File: config.mk
export PLATFORM = ihp-sg13g2
export DESIGN_NAME = rv64_decode_stage
export DESIGN_NICKNAME = d
export VERILOG_FILES = /design/src/rtl/rv64_pkg.sv /design/src/rtl/rv64_imm_gen.sv /design/src/rtl/rv64_decode_stage.sv
export SDC_FILE = /design/constraint.sdc
export NUM_CORES = 1
export LEC_CHECK = 0
export ABC_AREA = 1
export BUFFER_PORTS_ARGS = -buffer_cell sg13g2_buf_2
export CAP_MARGIN = 25
export CORE_UTILIZATION = 30
export CTS_CLUSTER_SIZE = 7
export DETAILED_ROUTE_END_ITERATION = 10
export SLEW_MARGIN = 25
export SYNTH_ARGS = -nofsm -noshare
export SYNTH_HDL_FRONTEND = slang
export SYNTH_HIERARCHICAL = 1
export SYNTH_SLANG_ARGS = --single-unit
export TNS_END_PERCENT = 30
File: constraint.sdc
create_clock -name clk -period 5.6 [get_ports clk]
set_clock_uncertainty 0.2 [all_clocks]
set_input_delay 1.4 -clock clk [delete_from_list [all_inputs] [get_ports clk]]
set_output_delay 1.4 -clock clk [all_outputs]
set_load 0.02 [all_outputs]
File: src/rtl/rv64_pkg.sv
// rtl/rv64_pkg.sv - shared types and encodings for the RV64 decode stage
// Contents:
//   alu_op_t        ALU operation codes driven to the ALU
//   imm_sel_t       immediate format selector for rv64_imm_gen
//   OPC_/F3_/F7_/F6_ opcode, funct3, funct7 and shift funct6 encodings
//   decode_bundle_t one decoded instruction; used for both buffer entries
package rv64_pkg;

  localparam int XLEN = 64;

  typedef enum logic [3:0] {
    ALU_AND  = 4'b0000,
    ALU_OR   = 4'b0001,
    ALU_ADD  = 4'b0010,
    ALU_SUB  = 4'b0110,
    ALU_SLTU = 4'b0111,
    ALU_SLL  = 4'b1100,
    ALU_SRL  = 4'b1101,
    ALU_SRA  = 4'b1110
  } alu_op_t;

  typedef enum logic [2:0] {
    IMM_NONE  = 3'd0,
    IMM_I     = 3'd1,
    IMM_S     = 3'd2,
    IMM_B     = 3'd3,
    IMM_SHAMT = 3'd4
  } imm_sel_t;

  localparam logic [6:0] OPC_OP     = 7'b0110011;
  localparam logic [6:0] OPC_OP_IMM = 7'b0010011;
  localparam logic [6:0] OPC_LOAD   = 7'b0000011;
  localparam logic [6:0] OPC_STORE  = 7'b0100011;
  localparam logic [6:0] OPC_BRANCH = 7'b1100011;

  localparam logic [2:0] F3_ADD_SUB = 3'b000;
  localparam logic [2:0] F3_SLL     = 3'b001;
  localparam logic [2:0] F3_SLTU    = 3'b011;
  localparam logic [2:0] F3_SRL_SRA = 3'b101;
  localparam logic [2:0] F3_OR      = 3'b110;
  localparam logic [2:0] F3_AND     = 3'b111;
  localparam logic [2:0] F3_DOUBLE  = 3'b011;
  localparam logic [2:0] F3_BEQ     = 3'b000;
  localparam logic [2:0] F3_BNE     = 3'b001;

  localparam logic [6:0] F7_BASE = 7'b0000000;
  localparam logic [6:0] F7_ALT  = 7'b0100000;
  // RV64 shifts-by-immediate use a 6-bit shamt, leaving only funct6 to decode
  localparam logic [5:0] F6_BASE = 6'b000000;
  localparam logic [5:0] F6_ALT  = 6'b010000;

  typedef struct packed {
    alu_op_t         alu_op;
    logic [4:0]      rs1;
    logic [4:0]      rs2;
    logic [4:0]      rd;
    logic [XLEN-1:0] imm;
    logic            use_imm;
    logic            reg_write;
    logic            mem_read;
    logic            mem_write;
    logic            branch;
    logic            branch_ne;
    logic            illegal;
  } decode_bundle_t;

endpackage

File: src/rtl/rv64_imm_gen.sv
// rtl/rv64_imm_gen.sv - immediate extraction and sign extension
// Ports:
//   instr  in   32  raw instruction word
//   sel    in   3   imm_sel_t format selector
//   imm    out  64  sign-extended I/S/B immediate, zero-extended shamt, else 0
module rv64_imm_gen
  import rv64_pkg::*;
(
  input  logic [31:0]     instr,
  input  logic [2:0]      sel,
  output logic [XLEN-1:0] imm
);

  // funct3/rs1 and opcode never contribute to an immediate
  logic unused_bits;
  assign unused_bits = ^{instr[19:12], instr[6:0]};

  always_comb begin
    imm = '0;
    case (sel)
      IMM_I:     imm = {{(XLEN-12){instr[31]}}, instr[31:20]};
      IMM_S:     imm = {{(XLEN-12){instr[31]}}, instr[31:25], instr[11:7]};
      IMM_B:     imm = {{(XLEN-13){instr[31]}}, instr[31], instr[7],
                        instr[30:25], instr[11:8], 1'b0};
      IMM_SHAMT: imm = {{(XLEN-6){1'b0}}, instr[25:20]};
      default:   imm = '0;
    endcase
  end

endmodule

File: src/rtl/rv64_decode_stage.sv
// rtl/rv64_decode_stage.sv - registered RV64 decode stage with 2-entry skid buffer
// Ports:
//   clk, rst (async, active-high), flush (sync drop of all entries)
//   in_valid/in_ready/in_instr      instruction input handshake
//   out_valid/out_ready             decoded bundle handshake
//   out_alu_op, out_rs1/rs2/rd, out_imm, out_use_imm, out_reg_write,
//   out_mem_read, out_mem_write, out_branch, out_branch_ne, out_illegal
module rv64_decode_stage
  import rv64_pkg::*;
#(
  parameter int XLEN_P = XLEN
) (
  input  logic              clk,
  input  logic              rst,
  input  logic              flush,
  input  logic              in_valid,
  output logic              in_ready,
  input  logic [31:0]       in_instr,
  output logic              out_valid,
  input  logic              out_ready,
  output logic [3:0]        out_alu_op,
  output logic [4:0]        out_rs1,
  output logic [4:0]        out_rs2,
  output logic [4:0]        out_rd,
  output logic [XLEN_P-1:0] out_imm,
  output logic              out_use_imm,
  output logic              out_reg_write,
  output logic              out_mem_read,
  output logic              out_mem_write,
  output logic              out_branch,
  output logic              out_branch_ne,
  output logic              out_illegal
);

  logic [6:0]     opcode;
  logic [2:0]     funct3;
  logic [6:0]     funct7;
  logic [5:0]     funct6;
  imm_sel_t       imm_sel;
  logic [XLEN-1:0] imm_val;
  logic           legal;
  decode_bundle_t core;
  decode_bundle_t dec;

  decode_bundle_t main_q;
  decode_bundle_t skid_q;
  logic           main_valid;
  logic           skid_valid;
  logic           accept;
  logic           drain;

  assign opcode = in_instr[6:0];
  assign funct3 = in_instr[14:12];
  assign funct7 = in_instr[31:25];
  assign funct6 = in_instr[31:26];

  rv64_imm_gen u_imm_gen (
    .instr (in_instr),
    .sel   (imm_sel),
    .imm   (imm_val)
  );

  always_comb begin
    core      = '0;
    imm_sel   = IMM_NONE;
    legal     = 1'b0;
    core.rs1  = in_instr[19:15];
    core.rs2  = in_instr[24:20];
    core.rd   = in_instr[11:7];
    case (opcode)
      OPC_OP: begin
        core.reg_write = 1'b1;
        if (funct7 == F7_BASE) begin
          legal = 1'b1;
          case (funct3)
            F3_ADD_SUB: core.alu_op = ALU_ADD;
            F3_SLL:     core.alu_op = ALU_SLL;
            F3_SLTU:    core.alu_op = ALU_SLTU;
            F3_SRL_SRA: core.alu_op = ALU_SRL;
            F3_OR:      core.alu_op = ALU_OR;
            F3_AND:     core.alu_op = ALU_AND;
            default:    legal = 1'b0;
          endcase
        end else if (funct7 == F7_ALT) begin
          legal = 1'b1;
          case (funct3)
            F3_ADD_SUB: core.alu_op = ALU_SUB;
            F3_SRL_SRA: core.alu_op = ALU_SRA;
            default:    legal = 1'b0;
          endcase
        end
      end
      OPC_OP_IMM: begin
        core.reg_write = 1'b1;
        core.use_imm   = 1'b1;
        imm_sel        = IMM_I;
        legal          = 1'b1;
        case (funct3)
          F3_ADD_SUB: core.alu_op = ALU_ADD;
          F3_SLTU:    core.alu_op = ALU_SLTU;
          F3_OR:      core.alu_op = ALU_OR;
          F3_AND:     core.alu_op = ALU_AND;
          F3_SLL: begin
            imm_sel     = IMM_SHAMT;
            core.alu_op = ALU_SLL;
            legal       = (funct6 == F6_BASE);
          end
          F3_SRL_SRA: begin
            imm_sel = IMM_SHAMT;
            if (funct6 == F6_BASE)     core.alu_op = ALU_SRL;
            else if (funct6 == F6_ALT) core.alu_op = ALU_SRA;
            else                       legal = 1'b0;
          end
          default: legal = 1'b0;
        endcase
      end
      OPC_LOAD: begin
        legal          = (funct3 == F3_DOUBLE);
        imm_sel        = IMM_I;
        core.alu_op    = ALU_ADD;
        core.use_imm   = 1'b1;
        core.mem_read  = 1'b1;
        core.reg_write = 1'b1;
      end
      OPC_STORE: begin
        legal          = (funct3 == F3_DOUBLE);
        imm_sel        = IMM_S;
        core.alu_op    = ALU_ADD;
        core.use_imm   = 1'b1;
        core.mem_write = 1'b1;
      end
      OPC_BRANCH: begin
        legal          = (funct3 == F3_BEQ) || (funct3 == F3_BNE);
        imm_sel        = IMM_B;
        core.alu_op    = ALU_SUB;
        core.branch    = 1'b1;
        core.branch_ne = (funct3 == F3_BNE);
      end
      default: legal = 1'b0;
    endcase
    // Illegal bundles still flow downstream but must not cause side effects
    if (!legal) begin
      core.alu_op    = ALU_AND;
      core.use_imm   = 1'b0;
      core.reg_write = 1'b0;
      core.mem_read  = 1'b0;
      core.mem_write = 1'b0;
      core.branch    = 1'b0;
      core.branch_ne = 1'b0;
      core.illegal   = 1'b1;
      imm_sel        = IMM_NONE;
    end
  end

  // Immediate is merged separately so the selector does not loop through one block
  always_comb begin
    dec     = core;
    dec.imm = imm_val;
  end

  // in_ready comes straight from a flop, so out_ready never reaches it combinationally
  assign in_ready = !skid_valid;
  assign accept   = in_valid && in_ready;
  assign drain    = main_valid && out_ready;

  always_ff @(posedge clk or posedge rst) begin
    if (rst) begin
      main_valid <= 1'b0;
      skid_valid <= 1'b0;
      main_q     <= '0;
      skid_q     <= '0;
    end else if (flush) begin
      main_valid <= 1'b0;
      skid_valid <= 1'b0;
    end else if (drain) begin
      // skid_valid implies in_ready=0, so no accept can coincide with the refill
      if (skid_valid) begin
        main_q     <= skid_q;
        skid_valid <= 1'b0;
      end else if (accept) begin
        main_q <= dec;
      end else begin
        main_valid <= 1'b0;
      end
    end else if (accept) begin
      if (main_valid) begin
        skid_q     <= dec;
        skid_valid <= 1'b1;
      end else begin
        main_q     <= dec;
        main_valid <= 1'b1;
      end
    end
  end

  assign out_valid     = main_valid;
  assign out_alu_op    = main_q.alu_op;
  assign out_rs1       = main_q.rs1;
  assign out_rs2       = main_q.rs2;
  assign out_rd        = main_q.rd;
  assign out_imm       = main_q.imm;
  assign out_use_imm   = main_q.use_imm;
  assign out_reg_write = main_q.reg_write;
  assign out_mem_read  = main_q.mem_read;
  assign out_mem_write = main_q.mem_write;
  assign out_branch    = main_q.branch;
  assign out_branch_ne = main_q.branch_ne;
  assign out_illegal   = main_q.illegal;

endmodule

== Yosys cells after proc, flatten, opt, wreduce, memory -nomap -nowiden ==
Index checks and enable logic that the tools add are counted.
Storage, ports and cells
  register bits: 182
  input port bits: 37
  word-level logic and storage cells: 110
Operators by class
  eq/ne operators: 19
  mux-type cells: 41
  bitwise logic cells: 2
  reductions and logical operators: 22
Operators by type and width (number)
  $mux W90: 5
  $pmux W64 S4: 1
  $pmux W4 S5: 2
  $eq A7 B6 Y1 const B: 3
  $mux W4: 5
  $mux W1: 19
  $pmux W4 S4: 1
  $eq A3 B3 Y1 const B: 4
  $pmux W3 S4: 1
  $eq A3 B2 Y1 const B: 3
  $pmux W4 S2: 1
  $reduce_and A4 Y1: 2
  $eq A7 B2 Y1 const B: 1
  $eq A7 B5 Y1 const B: 1
  $eq A7 B7 Y1 const B: 1
  $logic_not A7 Y1: 1
  $mux W7: 1
  $eq A3 B1 Y1 const B: 2
  $eq A6 B5 Y1 const B: 1
  $logic_not A6 Y1: 1
  $mux W3: 2
  $ne A3 B3 Y1 const B: 2
  $reduce_bool A3 Y1: 2
  $reduce_or A2 Y1: 3
  other kinds (15): 19

== Depth between registers and ports, before layout ==
Gate-level depths: netlist (run 1).
  depth in word-level cells: 12
  mapped depth: 20
  mapped depth without buffers: 18

== Hierarchy ==
The synthesis (run 1) kept the hierarchy.
Modules (own cells, without submodules)
  rv64_decode_stage: instances 1, cells an instance 981, area an instance 15590.8 µm²
  rv64_imm_gen: instances 1, cells an instance 88, area an instance 662.3 µm²

== Least setup slack after synthesis (run 1) ==
OpenSTA, ideal clock, no wires.
  path type: input to register
  start: input in_instr[26]
  end: register main_q, in the netlist out_imm[63]
  data arrival time: 3519 ps
  path slack: 1758 ps
  stages: 16
  path through: or2_1 nor2_2 nand2_2 nor2_2 nor2_1 nand3_1 buf_8 inv_8 a21oi_1 o21ai_1 nor2b_1 buf_1 inv_1 nor2_1 a21oi_1 a21oi_1
Between the ends
  longest elaborated chain between the ends: 11
  elaborated cells between the ends (all ways): 21
  classes of those cells: eq/ne (6); mux (13); reduce/logical (2)
Ends and longest elaborated chain
  from (decl): RTL line rv64_decode_stage.sv:18  | input logic [31:0] in_instr,
  $eq A6 B5 Y1: RTL line rv64_decode_stage.sv:111  | else if (funct6 == F6_ALT) core.alu_op = ALU_SRA;
  $mux W1: RTL line rv64_decode_stage.sv:111
  $mux W1: RTL line rv64_decode_stage.sv:110  | if (funct6 == F6_BASE) core.alu_op = ALU_SRL;
  $pmux W1 S3: RTL line rv64_decode_stage.sv:98  | case (funct3)
  $pmux W1 S4 (*): RTL line rv64_decode_stage.sv:70  | case (opcode)
  $mux W3 (*): RTL line rv64_decode_stage.sv:142  | if (!legal) begin
  named net imm_sel[0]: RTL line rv64_decode_stage.sv:39  | imm_sel_t imm_sel;
  $eq A3 B3 Y1 (tied with other cells): RTL line rv64_imm_gen.sv:20  | case (sel)
  $pmux W64 S4 (*): RTL line rv64_imm_gen.sv:20
  named net imm_val[63]: RTL line rv64_decode_stage.sv:40  | logic [XLEN-1:0] imm_val;
  $mux W90 (on tied branches): RTL line rv64_decode_stage.sv:186, rv64_decode_stage.sv:180
  $mux W90 (on tied branches): RTL line rv64_decode_stage.sv:185, rv64_decode_stage.sv:177
  $mux W90 (*): RTL line rv64_decode_stage.sv:175  | end else if (drain) begin
  to (signal assigned): RTL line rv64_decode_stage.sv:178  | main_q <= skid_q;
  to (decl): RTL line rv64_decode_stage.sv:45  | decode_bundle_t main_q;
The timed path passes the listed nets; every way through them passes the cells marked *. The select of a mux whose other input is x is not followed.
A chain may end at the register's enable or synchronous reset.

== Final worst setup path (run 1) ==
  start: input in_instr[14]
  end: register main_q, in the netlist out_imm[26]
Between the ends
  longest elaborated chain between the ends: 12
  elaborated cells between the ends (all ways): 30
  classes of those cells: eq/ne (9); mux (15); reduce/logical (6)
Ends and longest elaborated chain
  $eq A3 B3 Y1 / $logic_not A3 Y1 (equally long branches): RTL line rv64_decode_stage.sv:75, rv64_decode_stage.sv:86, rv64_decode_stage.sv:98
  $reduce_or A2 Y1 (no source line)
  $mux W1: RTL line rv64_decode_stage.sv:86  | case (funct3)
  $mux W1: RTL line rv64_decode_stage.sv:84  | end else if (funct7 == F7_ALT) begin
  $mux W1: RTL line rv64_decode_stage.sv:73  | if (funct7 == F7_BASE) begin
  $pmux W1 S4: RTL line rv64_decode_stage.sv:70
  $mux W3 (*): RTL line rv64_decode_stage.sv:142
  named net imm_sel[2]: RTL line rv64_decode_stage.sv:39
  $eq A3 B3 Y1 (tied with other cells): RTL line rv64_imm_gen.sv:20
  $pmux W64 S4 (*): RTL line rv64_imm_gen.sv:20
  $mux W90 (on tied branches): RTL line rv64_decode_stage.sv:186, rv64_decode_stage.sv:180
  $mux W90 (on tied branches): RTL line rv64_decode_stage.sv:185, rv64_decode_stage.sv:177
  $mux W90 (*): RTL line rv64_decode_stage.sv:175
Marked as above.

==> results of run 1 <==
## sequential cells by signal (all words and copies together), names as in the netlist, 4 cells and up
register,cells
out_alu_op,4
out_rs1,5
out_imm,64
out_rs2,5
out_rd,5
skid_q,90
## power groups by stage
| stage | clock network, uW | logic, uW | registers [uW] |
|---|---|---|---|
| 2_1_floorplan | 0 | 226 | 2340 |
| 3_3_place_gp | 0 | 456 | 2260 |
| 3_5_place_dp | 0 | 468 | 2270 |
| 4_1_cts | 1310 | 472 | 2250 |
| 5_1_grt | 1370 | 525 | 2270 |
| 6_report | 1280 | 460 | 2250 |
## final cells by class
class                           count  area (um^2)
Clock buffer                       49         1500
Inverter                          121          719
Multi-Input combinational cell    654         5500
Fill cell                        3519        34700
Timing Repair Buffer              262         2140
Sequential cell                   182         8920
Clock inverter                     10         54.4
## worst paths after layout
| check | slack (ns) | startpoint | depth (start not counted) | to |
|---|---|---|---|---|
| worst max register to register | 3.24 | out_valid | 13 | out_imm[53] |
| min in group asynchronous | 1.14 | rst | 2 | out_imm[8] |
| worst max-delay path | 1.81 | in_instr[14] | 18 | out_imm[26] |
| worst min register to register | 0.09 | skid_q[62] | 2 | skid_q[62] |
| max in group asynchronous | 2.90 | rst | 7 | skid_q[60] |
| worst min-delay path | 0.09 | skid_q[62] | 2 | skid_q[62] |
## placed cells by master (no fill, tap or decap)
cell             Yosys  final
sg13g2_dfrbpq_1    182    182
sg13g2_nor2_1      177    177
sg13g2_a21oi_1     173    173
sg13g2_buf_1        68    133
sg13g2_buf_2        25    129
sg13g2_nand2_1     127    127
sg13g2_inv_1       108    118
sg13g2_o21ai_1      92     92
sg13g2_buf_8        13     33
sg13g2_nand3_1      23     23
sg13g2_buf_16        0     16
sg13g2_nand2_2      14     14
sg13g2_nor2_2       10     10
sg13g2_nor3_1       10     10
sg13g2_a22oi_1       8      8
sg13g2_inv_2         7      7
sg13g2_nor2b_1       7      7
sg13g2_a21oi_2       4      4
sg13g2_inv_4         4      4
sg13g2_inv_8         2      2
sg13g2_nand2b_2      2      2
sg13g2_mux2_1        2      2
sg13g2_nor3_2        1      1
sg13g2_or2_1         1      1
sg13g2_nand2b_1      1      1
sg13g2_nand3b_1      1      1
sg13g2_a21o_1        1      1
## cells by family after synthesis
family                 count (synthesis)  synth area share [%]
flip-flops                           182                  54.9
multiplexers                           2                 0.223
AND/OR/NAND/NOR                      374                  17.9
buffers and inverters                233                  11.3
AO/OA/AOI/OAI                        278                  15.8
## routing by layer
metal	part of all wire [%]	global-route usage, %	wire length, um
Metal2	56	15.0	17800
Metal3	43	9.31	13700
Metal4	0.88	0	280
Metal5	0	0	0
## worst max-delay path, delay by kind of cell
family / cells / cell delay [ns]
buffers and inverters: 7 / 0.88
AND/OR/NAND/NOR: 8 / 1.18
AO/OA/AOI/OAI: 3 / 0.37
## through the flow
| stage | instances | setup WS [ns] | power (uW) | hold WS, ns |
|---|---|---|---|---|
| final | 1278 | 1.81 | 3990 | 0.0889 |
| after global routing | 1278 | 1.48 | 4160 | 0.0976 |
| after CTS | 1278 | 1.76 | 4030 | 0.0906 |
| after detailed placement | 1219 | 1.37 | 2740 | 0.0814 |
| after global placement | 1219 | 1.45 | 2720 | 0.0783 |
| after floorplan | 1069 | 0.702 | 2560 | 0.0687 |
==> impl.org, run 1 <==
** Synthesis
- Syn Area/Cell :: approximately 15 um^2
- In this run the cell area of the synthesized design comes to 16,300 um^2.
- Number of instances in the synthesized netlist :: 1,069
- Register bit total from synthesis :: 182
- Commonest cells in the synthesized netlist :: 182 x sg13g2_dfrbpq_1, 177 x sg13g2_nor2_1, 173 x sg13g2_a21oi_1
- Synth warnings :: 4
- The synthesized design spends more area on one cell type than any other, namely sg13g2_dfrbpq_1.
- After synthesis, flip-flops and latches occupy ~55% of the total area.
- Cell types occupying the most area after synthesis :: sg13g2_dfrbpq_1 55%, sg13g2_a21oi_1 9.7%, sg13g2_nor2_1 7.9%
- The netlist uses 27 different library cells.
- The share of synthesized area in the top cell type comes to 54.9%.
- Top flip-flop cell by instance count after synthesis :: sg13g2_dfrbpq_1
- Most instantiated library cell after synthesis :: sg13g2_dfrbpq_1
- Syn nets :: 1,106

** Place
- Half-perimeter wire length after placement :: approximately 25 mm
- Gpl congestion :: 0.515
- Port buffer count :: 128
- Placed instance area :: 17,300 um^2

** Critical path
- CP most frequent cell :: sg13g2_nand3_1
- Delay of the slowest critical-path stage :: 0.40 ns
- Required time worst endpoint :: 5.64 ns
- Cell with the largest stage delay on the worst path :: sg13g2_nor2b_1
- Traced cell by cell, the critical path runs through buf_2 > nor2_2 > inv_2 > nand3_1 > nand2_1 > nand3_1 > nand2_2 > nand3_1 > inv_8 > nor3_1 > inv_1 > o21ai_1 > nor2b_1 > buf_2 > buf_1 > buf_1 > o21ai_1 > a21oi_1.
- CP Data Arrival Time :: 3.83 ns
- Crit path capture type :: register
- Maximum fanout encountered on the critical timing path :: 8
- Worst setup SP type :: input port
- Worst Setup Path Type :: input port to register

** Clock network
- Reg clk slew, reported paths :: 0.03 ns
- Clock net sink count :: 182
- Root buffer cell :: sg13g2_buf_8
- TritonCTS clock tree :: built
- After clock tree synthesis, the setup repair step added 0 buffers.
- Buffers inserted during clock tree synthesis total 49.
- Count of hold buffers inserted by post-cts repair :: 0
- Number of buffers on the longest clock path :: 3
- H-tree levels :: 5
- The clock reaches the later pin of the worst-skew pair after about 0.38 ns.
- Gates resized during post-CTS repair numbered 0.

** Timing
- Final critical-path share of the clock period :: 67.7%
- Headroom to the max-slew limit came out at between 80% and 90%.
- Final TNS setup :: 0 ns
- Maximum clock frequency :: roughly 260 MHz
- Final-report max-slew violation count :: 0
- The worst path needs 3.79 ns of the cycle, external delays included.
- Number of max-fanout violations in the final report :: 1
- Setup violators final :: 0
- Hold Vio Cnt, Final :: 0
- Unrepaired setup endpoints after global routing :: false
- For the pin with the worst max-slew slack, the measured transition is 0.424 ns.

** Routing
- Dividing the detail-routed wire length by the instance count gives ~25 um.
- Via density per instance :: roughly 5.7
- Number of nets with antenna violations after detailed routing :: 0
- Number of design-rule violations left by the first detailed-router iteration :: 305
- Initial DRT Pass Iterations :: 4
- Across all layers, the routed design uses ~7,300 vias.
- For this run, design rule violations remaining after detail routing come to 0.
- WL final :: between 30 and 40 mm

** Pwr
- Part of the total power dissipated in sequential elements :: 56.3%
- Switching pwr :: 789 uW
- Part of the power in the clock network :: 32.1%
- Power per standard cell area :: around 210 nW/um^2
- For this design the static power due to leakage is 2.26 uW.
- The internal power of the cells totals about 3200 uW.
- Switching part of the total :: 19.8%
- Worst supply voltage drop on vdd :: 4.40 mV
- Combinational logic is responsible for between 10% and 20% of the overall power.

** Global routing
- Number of antenna violations at the first check in global routing :: 0
- The first global-routing pass estimated just over 50 mm of wire.
- The number of global-route vias before repair was 7,631.
- Total GRT Usage :: 5.93%
- Entering global routing, the biggest net connects 17 pins.
- Sum of overflow across all layers after global routing :: 0

** Outcome
- Status :: finished, violations left
- Violated checks :: max-fanout violations

** Layout
- Fin area :: 18,800 um^2
- After the last flow step, the layout net total stands at 1,307.
- Measured on the finished design, the core utilization comes to 35.2%.
- The number of antenna diodes in the final layout is 0.
- From synthesis to final layout, the design area changed by 15.9%.
- Layout cell share with drive strength beyond 1 :: 17.4%

** Floorplan
- The floorplan has 61 rows.
- The flow inserted 0 tap cells.
- Measured along the x axis, the die boundary spans 268 um.
- The floorplan step defined a die boundary enclosing 71,700 um^2.
- Core area :: 53,600 um^2
- Die height :: 268 um
- The initial utilization of the core area, before any placement, comes to 30.3%.
- Num ports :: roughly 130

** Min path
- In this run the worst hold path is classified as register to register.

** Run
- Count of maximum capacitance violations :: 0
Power figures use the tool's default switching activity.
==> run 2: changes to the inputs <==
--- a/config.mk
+++ b/config.mk
@@ -5,7 +5,7 @@
 export SDC_FILE = /design/constraint.sdc
 export NUM_CORES = 1
 export LEC_CHECK = 0
-export ABC_AREA = 1
+export ABC_AREA = 0
 export BUFFER_PORTS_ARGS = -buffer_cell sg13g2_buf_2
 export CAP_MARGIN = 25
 export CORE_UTILIZATION = 30
==> constraint.sdc (replaced) <==
create_clock -name clk -period 3.2 [get_ports clk]
set_clock_uncertainty 0.2 [all_clocks]
set_input_delay 0.8 -clock clk [delete_from_list [all_inputs] [get_ports clk]]
set_output_delay 0.8 -clock clk [all_outputs]
set_load 0.02 [all_outputs]
==> run 2 against run 1 <==
Net effect:
- the run still ends with max-fanout violations unresolved
- hold slack lost 0.0085 ns
- first-iteration DRC count down 32%
- clock power is 75% higher
- core utilization is 1.1 points higher
- combinational power grew 34%
- total power rose by 59%
- cell count down 14%
- sequential power grew 56%
- non-clock buffer count rose by 20
- worst setup slack worse by 1.3 ns
- largest power group unchanged
- highest routed layer unchanged
==> impl.org, run 2 <==
** Clock network
- Post-CTS timing repair inserted 0 buffers for setup.
- Clk Latency, worst-skew pair :: 0.37 ns
- Number of buffers on the longest clock path :: 3
- Root buffer cell :: sg13g2_buf_8
- Post-CTS repair changed the size of 0 cells.
- The H-tree was split into 5 levels.
- Count of hold buffers inserted by post-cts repair :: 0
- Counting the buffers created by CTS gives 49.
- Counting every sink on the clock net gives 182.
- Reg clk slew, reported paths :: 0.03 ns
- TritonCTS clock tree :: built

** Critical path
- Of all nets on the critical path, the largest fanout is 5.
- Required time worst endpoint :: 3.24 ns
- By startpoint and endpoint, the worst setup path is classified as input port to register.
- Largest delay contributor family on the critical path :: simple AND/OR/NAND/NOR gates
- Beginning of the critical path :: in_instr[31]
- Delay of the slowest critical-path stage :: 0.30 ns
- The number of buffers and inverters on the critical path is 2.
- The worst register-to-register path begins at skid_valid.
- Worst setup SP type :: input port
- Cell with the largest stage delay on the worst path :: sg13g2_xor2_1
- CP Data Arrival Time :: 2.77 ns
- The worst setup path is captured at a register.
- Traced cell by cell, the critical path runs through buf_2 > or3_1 > or3_1 > o21ai_1 > a221oi_1 > nor3_1 > buf_1 > xor2_1 > nand2_1 > o21ai_1 > and2_1 > a21oi_1 > a21oi_1.

** Synthesis
- After synthesis, the cell types taking the most area are sg13g2_dfrbpq_1 56%, sg13g2_a21oi_1 10%, sg13g2_mux2_1 9.5%.
- Register bit total from synthesis :: roughly 180
- Share of the synthesized area in the top cell type :: 56.4%
- Top cell type by total area after synthesis :: sg13g2_dfrbpq_1
- Most instantiated library cell after synthesis :: sg13g2_dfrbpq_1
- Counting every net in the synthesized netlist gives 914.
- Syn Area/Cell :: 18.0 um^2
- Synth warnings :: 4
- Synthesized area :: approximately 16,000 um^2
- Number of distinct standard cells referenced by the synthesized netlist :: 34
- Number of instances in the synthesized netlist :: a little under 900
- In the synthesized netlist the dominant register cell turns out to be sg13g2_dfrbpq_1.
- Sorting the synthesized cells by how often they occur yields 182 x sg13g2_dfrbpq_1, 178 x sg13g2_a21oi_1, 98 x sg13g2_buf_1.
- For this run, the register share of the synthesized area comes to 56.4%.

** Layout
- After the last flow step, the layout net total stands at approximately 1,100.
- Number of antenna repair diodes :: 0
- The post-route netlist has around a fifth of its cells at a drive strength greater than 1.
- Area added between synthesis and finish :: 19.0%
- Area of the multi-input gates :: between 5000 and 6000 um^2
- Max reg flops :: 90
- Leaving out fill and tap cells, the most frequent cell in the layout is sg13g2_dfrbpq_1.
- Final Util :: between 30 and 40%
- skid_q holds more flip-flops than any other register.
- The sequential cells in the finished layout cover a total of 8920 um^2.
- Total of fill cells in the finished design :: between 3,000 and 4,000
- The top cell types in the final layout, fill and taps aside, are 182 x sg13g2_dfrbpq_1, 178 x sg13g2_a21oi_1, 140 x sg13g2_buf_2.

** Floorplan
- Across the placement rows, the number of tap cells is 0.
- Die width :: 265 um
- Effective utilization at floorplan :: 30.5%
- Die area :: 70,000 um^2
- Num ports :: 129
- The core region is 51,900 um^2.
- Row generation in the floorplan step produced 60 rows.
- The die is 265 um tall.

** Timing
- Final period demand of the worst path :: 2.73 ns
- Transition at the pin with the smallest max-transition slack :: 0.464 ns
- Worst relative slew slack :: 81.5%
- Final TNS setup :: 0 ns
- Final-report max-slew violation count :: 0
- The final critical path takes up 85.3% of the cycle.
- Maximum clock frequency :: 366 MHz
- Hold Vio Cnt, Final :: 0
- Setup violators final :: 0
- Unrepaired setup endpoints after global routing :: false
- Number of max-fanout violations in the final report :: 1

** Global routing
- Entering global routing, the biggest net connects 17 pins.
- The number of global-route vias before repair was 7,051.
- Metal4 layer usage reported by global route :: 0%
- The first global-routing pass estimated just under 50 mm of wire.
- In the global route stage, Metal3 resource usage came out at 9.88%.
- Total GRT Usage :: 5.86%
- Summed over all layers, the global routing overflow is 0.
- Metal2 track utilization from global routing :: about 14%
- After global routing, the most crowded layer is Metal2.
- Number of antenna violations at the first check in global routing :: 0

** Routing
- The detailed router put a total of 16.6 mm of wire on Metal2.
- After detailed routing, the number of remaining DRC violations is 0.
- Number of nets with antenna violations after detailed routing :: 0
- Via density per instance :: just under 6
- Before antenna repair, the detailed router went through 5 iterations.
- Summed over all layers, the routed wires come to a little over 30 mm.
- The routed layout has roughly 6,500 vias.
- Metal3 routed WL :: 14.4 mm
- Number of design-rule violations left by the first detailed-router iteration :: 206
- Dividing the detail-routed wire length by the instance count gives 28.3 um.
- Metal4 wire len :: 257 um

** Pwr
- Power per standard cell area :: 338 nW/um^2
- VDD sags by at most a little over 6 mV.
- Static Leak :: 2.19 uW

** Place
- Port buffer count :: 128
- Detailed placement finished with a half-perimeter wire length of 24.0 mm.
- At the end of routability-driven placement, the weighted congestion stood at 0.506.

** Run
- Count of maximum capacitance violations :: 0

** Min path
- Source of the worst hold timing path :: skid_q[87]
- Hold WC Path Type :: register to register

** Outcome
- The checks that failed: max-fanout violations.
- The flow ran to the end, but the final reports show violations.
==> run 2: cell count changes in the layout (fill, tap and decap cells not counted), sizes merged, moves of 5 or more <==
cell   previous run  this run
buf             311       331
nor3             11         4
o21ai            92        27
or2               1         6
and2              0        88
nor2            187        94
inv             131        24
mux2              2        83
nor4              0         5
nand2           141        33
nand3            23         8
==> run 2: stage by stage <==
stage / setup slack, ns / power [uW] / hold slack (ns) / cell area, um^2 / instances
2_1_floorplan: 0.0589 / 3870 / 0.0612 / 15800 / 877
3_3_place_gp: 0.183 / 4150 / 0.0699 / 17200 / 1044
3_5_place_dp: 0.0898 / 4160 / 0.0762 / 17300 / 1045
4_1_cts: 0.477 / 6420 / 0.0838 / 18800 / 1104
5_1_grt: 0.292 / 6600 / 0.100 / 18800 / 1104
6_report: 0.471 / 6360 / 0.0804 / 18800 / 1104
==> run 2: worst register-to-register path, stage by stage (launching register included) <==
cell,delay [ns]
sg13g2_dfrbpq_1,0.21
sg13g2_inv_1,0.10
sg13g2_nand2_1,0.09
sg13g2_nor3_1,0.10
sg13g2_nand2_1,0.30
sg13g2_buf_1,0.29
sg13g2_buf_1,0.23
sg13g2_mux2_1,0.18
==> run 2: where the power goes <==
group / total, uW / internal, uW / switching, uW
clock: 2240 / 1490 / 747
sequential: 3500 / 3410 / 91.7
combinational: 616 / 250 / 366
total: 6360 / 5150 / 1210
==> run 2: cell families after synthesis <==
kind of cell / after synthesis / synth area share [%]
xor gates and xnor gates: 5 / 0.459
DFF: 182 / 56.4
and+or+nand+nor: 262 / 14.4
AOI/OAI and AO/OA: 217 / 12.7
buffers and inverters: 128 / 6.60
muxes: 83 / 9.52
==> run 2: area by class of cell <==
class / instances / share of cell area (%)
clock inverter: 10 / 0.289
clock buffer: 49 / 8.00
inverter: 14 / 0.424
sequential: 182 / 47.4
multi-input combinational: 567 / 31.1
timing repair buffer: 282 / 12.8
==> run 2: per-layer routing <==
| layer | share of wire, % | vias up |
|---|---|---|
| Metal5 | 0 | - |
| Metal3 | 46 | 53 |
| Metal1 | - | 3527 |
| Metal4 | 0.82 | 0 |
| Metal2 | 53 | 2962 |
==> run 2: final timing paths <==
kind,endpoint,slack [ns],depth (start not counted)
worst max-delay path,out_imm[4],0.47,13
worst min-delay path,skid_q[87],0.08,2
worst max register to register,skid_q[10],1.38,7
worst min register to register,skid_q[87],0.08,2
max in group asynchronous,out_imm[16],1.55,6
min in group asynchronous,skid_q[31],0.59,3
==> run 3: changes to the inputs <==
--- a/config.mk
+++ b/config.mk
@@ -11,9 +11,9 @@
 export CORE_UTILIZATION = 30
 export CTS_CLUSTER_SIZE = 7
 export DETAILED_ROUTE_END_ITERATION = 10
+export SETUP_SLACK_MARGIN = 0.02
 export SLEW_MARGIN = 25
 export SYNTH_ARGS = -nofsm -noshare
 export SYNTH_HDL_FRONTEND = slang
-export SYNTH_HIERARCHICAL = 1
 export SYNTH_SLANG_ARGS = --single-unit
 export TNS_END_PERCENT = 30
==> run 3 against run 2 <==
Net effect:
- the run still ends with max-fanout violations unresolved
- cell count down 42%
- non-clock buffer count down 89
- via count down 42%
- clock power down 53%
- wire length down 42%
- worst setup slack better by 0.34 ns
- hold slack worse by 0.0014 ns
- critical endpoint is now skid_q[8]
- highest routed layer unchanged
==> impl.org, run 3 <==
** Run
- Count of maximum capacitance violations :: 0

** Timing
- The final hold violation count came to 0.
- The worst pin sits at a relative slew slack of 82.8%.
- Min Hold Slack :: 0.0790 ns
- The count of pins over their slew limit is 0.
- Final TNS setup :: 0 ns
- Dividing the final minimum period by the clock period gives 74.7%.
- Unrepaired setup endpoints after global routing :: false
- At the pin with the least slew margin, the transition time is 0.432 ns.
- The max-fanout violation count is 1.
- Setup violators final :: 0
- Maximum clock frequency :: 418 MHz
- Final period demand of the worst path :: 2.39 ns

** Floorplan
- Die area :: 40,000 um^2
- The floorplan step set the die height to 200 um.
- Core area :: 26,800 um^2
- Core Rows :: 43
- Die width :: 200 um
- For this configuration, the core starts out at a cell density of 30.5%.
- Tap cells :: 0
- Num ports :: roughly 130

** Synthesis
- In this run the biggest area consumer among cell types represents 48.0% of the synthesized area.
- Seq/Total Area, Yosys :: ~48%
- Of all cell types, the one taking the most synthesized area is sg13g2_dfrbpq_1.
- The number of nets in the synthesized netlist is 559.
- By instance count, the leading cell after synthesis is sg13g2_dfrbpq_1.
- Sorting the synthesized cells by how often they occur yields 80 x sg13g2_dfrbpq_1, 79 x sg13g2_buf_1, 63 x sg13g2_nand2_1.
- Top flip-flop cell by instance count after synthesis :: sg13g2_dfrbpq_1
- Syn Area/Cell :: roughly 16 um^2
- For this run, the number of Yosys warnings is 1.
- Cell types occupying the most area after synthesis :: sg13g2_dfrbpq_1 48%, sg13g2_buf_1 7.0%, sg13g2_o21ai_1 5.7%
- Register bit total from synthesis :: 80
- Number of distinct standard cells referenced by the synthesized netlist :: 33
- After technology mapping, the gate count stands at 522.
- Summing every instance area after synthesis gives 8170 um^2.

** Global routing
- Wire length of the first global-routing pass :: 27.2 mm
- The number of global-route vias before repair was 3,998.
- Pin count of the biggest net entering global routing :: 17
- Number of antenna violations at the first check in global routing :: 0
- Total GRT Usage :: 5.99%
- Summed over all layers, the global routing overflow is 0.

** Place
- Port buffer count :: 128
- The congestion estimate from routability-driven global placement came to 0.497.
- Half-perimeter wire length after placement :: 14.4 mm
- Once placement completed, the tool counted placed cells totaling roughly 620.
- Placed instance area :: ~9000 um^2

** Outcome
- Status :: finished, violations left
- The final reports fail on max-fanout violations.

** Critical path
- Largest delay contributor family on the critical path :: simple AND/OR/NAND/NOR gates
- CP most frequent cell :: sg13g2_buf_1
- Setup slack of the most critical reg-to-reg path :: 1.45 ns
- Delay of the slowest critical-path stage :: 0.29 ns
- Crit path capture type :: register
- Required time worst endpoint :: ~3.2 ns
- Maximum fanout encountered on the critical timing path :: 8
- The worst register-to-register path begins at out_valid.
- Sequence of cells on the critical path :: buf_2 > nor4_2 > nand4_1 > a221oi_1 > or4_1 > buf_1 > buf_1 > nand3_1 > a22oi_1
- Cell with the largest stage delay on the worst path :: sg13g2_nor4_2
- Cell depth of the worst flop-to-flop path :: 9
- The worst register-to-register path ends at out_imm[11].
- CP Data Arrival Time :: 2.35 ns
- The number of buffers and inverters on the critical path is 3.
- The critical path in this run is classified as input port to register.
- Worst setup SP type :: input port
- The critical path runs through a total of 9 cells.

** Layout
- Leading cell types in the layout, fill and taps excluded :: 129 x sg13g2_buf_2, 80 x sg13g2_dfrbpq_1, 64 x sg13g2_buf_1
- Summing all non-filler instances in the final layout gives an area of 9740 um^2.
- Commonest non-fill, non-tap cell in the layout :: sg13g2_buf_2
- The register with the most flip-flops in the layout has 39 of them.
- The repair_antennas step left the layout with diodes totalling 0.
- After filler insertion, the fill cell instance count of the layout stands at 1,752.
- skid_q holds more flip-flops than any other register.
- The post-route netlist has 24.5% of its cells at a drive strength greater than 1.
- Final std cells w/o fill :: 641
- Final net count :: 680
- Final Util :: 36.4%
- Across the whole layout, storage elements account for between 3000 and 4000 um^2.
- The area growth from synthesis to layout is 19.2%.
- Summing all multi-input logic gate instances after layout gives about 3300 um^2.

** Routing
- Number of nets with antenna violations after detailed routing :: 0
- WL per Instance :: between 20 and 30 um
- After detailed routing, the total wire length is 18.0 mm.
- In the routed layout, each cell is associated on average with a via count of roughly 6.
- Number of design-rule violations left by the first detailed-router iteration :: 186
- The routed layout has 3,807 vias.
- After detailed routing, no signal wire sits above Metal4.
- Metal3 routed WL :: 7.82 mm
- The first detailed-routing pass took 4 iterations.
- The routed design uses 616 um of Metal4 wire.
- The detailed router put a total of between 9 and 10 mm of wire on Metal2.
- For this run, design rule violations remaining after detail routing come to 0.

** Min path
- For hold timing, the worst endpoint is out_rs1[0].
- Source of the worst hold timing path :: out_rs1[0]
- The path class of the tightest hold or removal check is register to register.
- Worst hold path stage count :: 2

** Clock network
- After clock tree synthesis, the setup repair step added 0 buffers.
- Clk Latency, worst-skew pair :: 0.29 ns
- CTS saw 80 sinks.
- The root buffer cell chosen for the clock tree is sg13g2_buf_8.
- TritonCTS clock tree :: built
- H-tree levels :: 4
- In this run, post-CTS hold repair placed 0 buffers.
- After clock tree synthesis, the clock-pin slew on the worst setup and hold paths is 0.03 ns.
- The longest clock path from root to sink contains 2 buffers.
- TritonCTS Buffers :: 17
- In this run, post-CTS repair resized a total of 0 instances.

** Pwr
- Power per standard cell area :: 301 nW/um^2
- Worst supply voltage drop on vdd :: roughly 2.8 mV
- Static Leak :: 1.12 uW
run 3: changes by cell type after synthesis, moves of 9 or more:
cell             previous run  this run
sg13g2_buf_1               98        79
sg13g2_nand4_1              1        18
sg13g2_nor4_1               1        10
sg13g2_dfrbpq_1           182        80
sg13g2_mux2_1              83        23
sg13g2_nor2_1              90         9
sg13g2_o21ai_1             27        51
sg13g2_a22oi_1              7        16
sg13g2_nand2_1             33        63
sg13g2_a21oi_1            178        41
sg13g2_and2_1              88        25
sg13g2_nand3_1              8        23
sg13g2_inv_1               13        22
run 3: kinds of logic (layout without fill, tap and decap cells):
kind of cell	count (synthesis)	after routing	synth area share (%)
xor gates and xnor gates	2	2	0.355
AOI/OAI and AO/OA	119	119	14.2
and+or+nand+nor	185	185	21.0
muxes	23	23	5.11
buffers and inverters	113	232	11.4
DFF	80	80	48.0
run 3: worst max-delay path by stage:
stage,from,to,slack [ns]
6_report,in_instr[31],skid_q[8],0.81
5_1_grt,in_instr[31],skid_q[8],0.65
4_1_cts,in_instr[31],skid_q[8],0.83
3_5_place_dp,in_instr[31],skid_q[8],0.52
3_3_place_gp,in_instr[31],skid_q[8],0.63
2_1_floorplan,rst,out_alu_op[0],0.60
run 3: cell type report:
| type | instances | area share (%) |
|---|---|---|
| clock buffers | 17 | 7.69 |
| inverters | 22 | 1.23 |
| multi-input cells | 329 | 34.1 |
| flip-flops and latches | 80 | 40.2 |
| repair buffers | 193 | 16.8 |
run 3: layer usage:
metal	global-route usage [%]	vias to the layer above
Metal1	-	2060
Metal2	14.8	1661
Metal3	9.57	86
Metal4	0.0886	0
Metal5	0	-
run 3: worst reg2reg max path, stage delays in order (launching register included):
cell             delay [ns]
sg13g2_dfrbpq_1        0.22
sg13g2_buf_1           0.14
sg13g2_nor2_1          0.05
sg13g2_a21oi_1         0.11
sg13g2_or3_1           0.24
sg13g2_buf_2           0.17
sg13g2_buf_1           0.16
sg13g2_buf_1           0.18
sg13g2_nand2_1         0.08
sg13g2_a22oi_1         0.07
run 3: per-stage QoR:
step           worst slack, ns  power, uW
5_1_grt                  0.649       3040
3_5_place_dp             0.522       1890
4_1_cts                  0.831       2960
3_3_place_gp             0.633       1890
6_report                 0.809       2940
2_1_floorplan            0.604       1770
run 3: where the power goes:
part,switching (uW),internal [uW],total (uW)
sequential,42.9,1530,1580
clock,311,747,1060
combinational,174,125,300
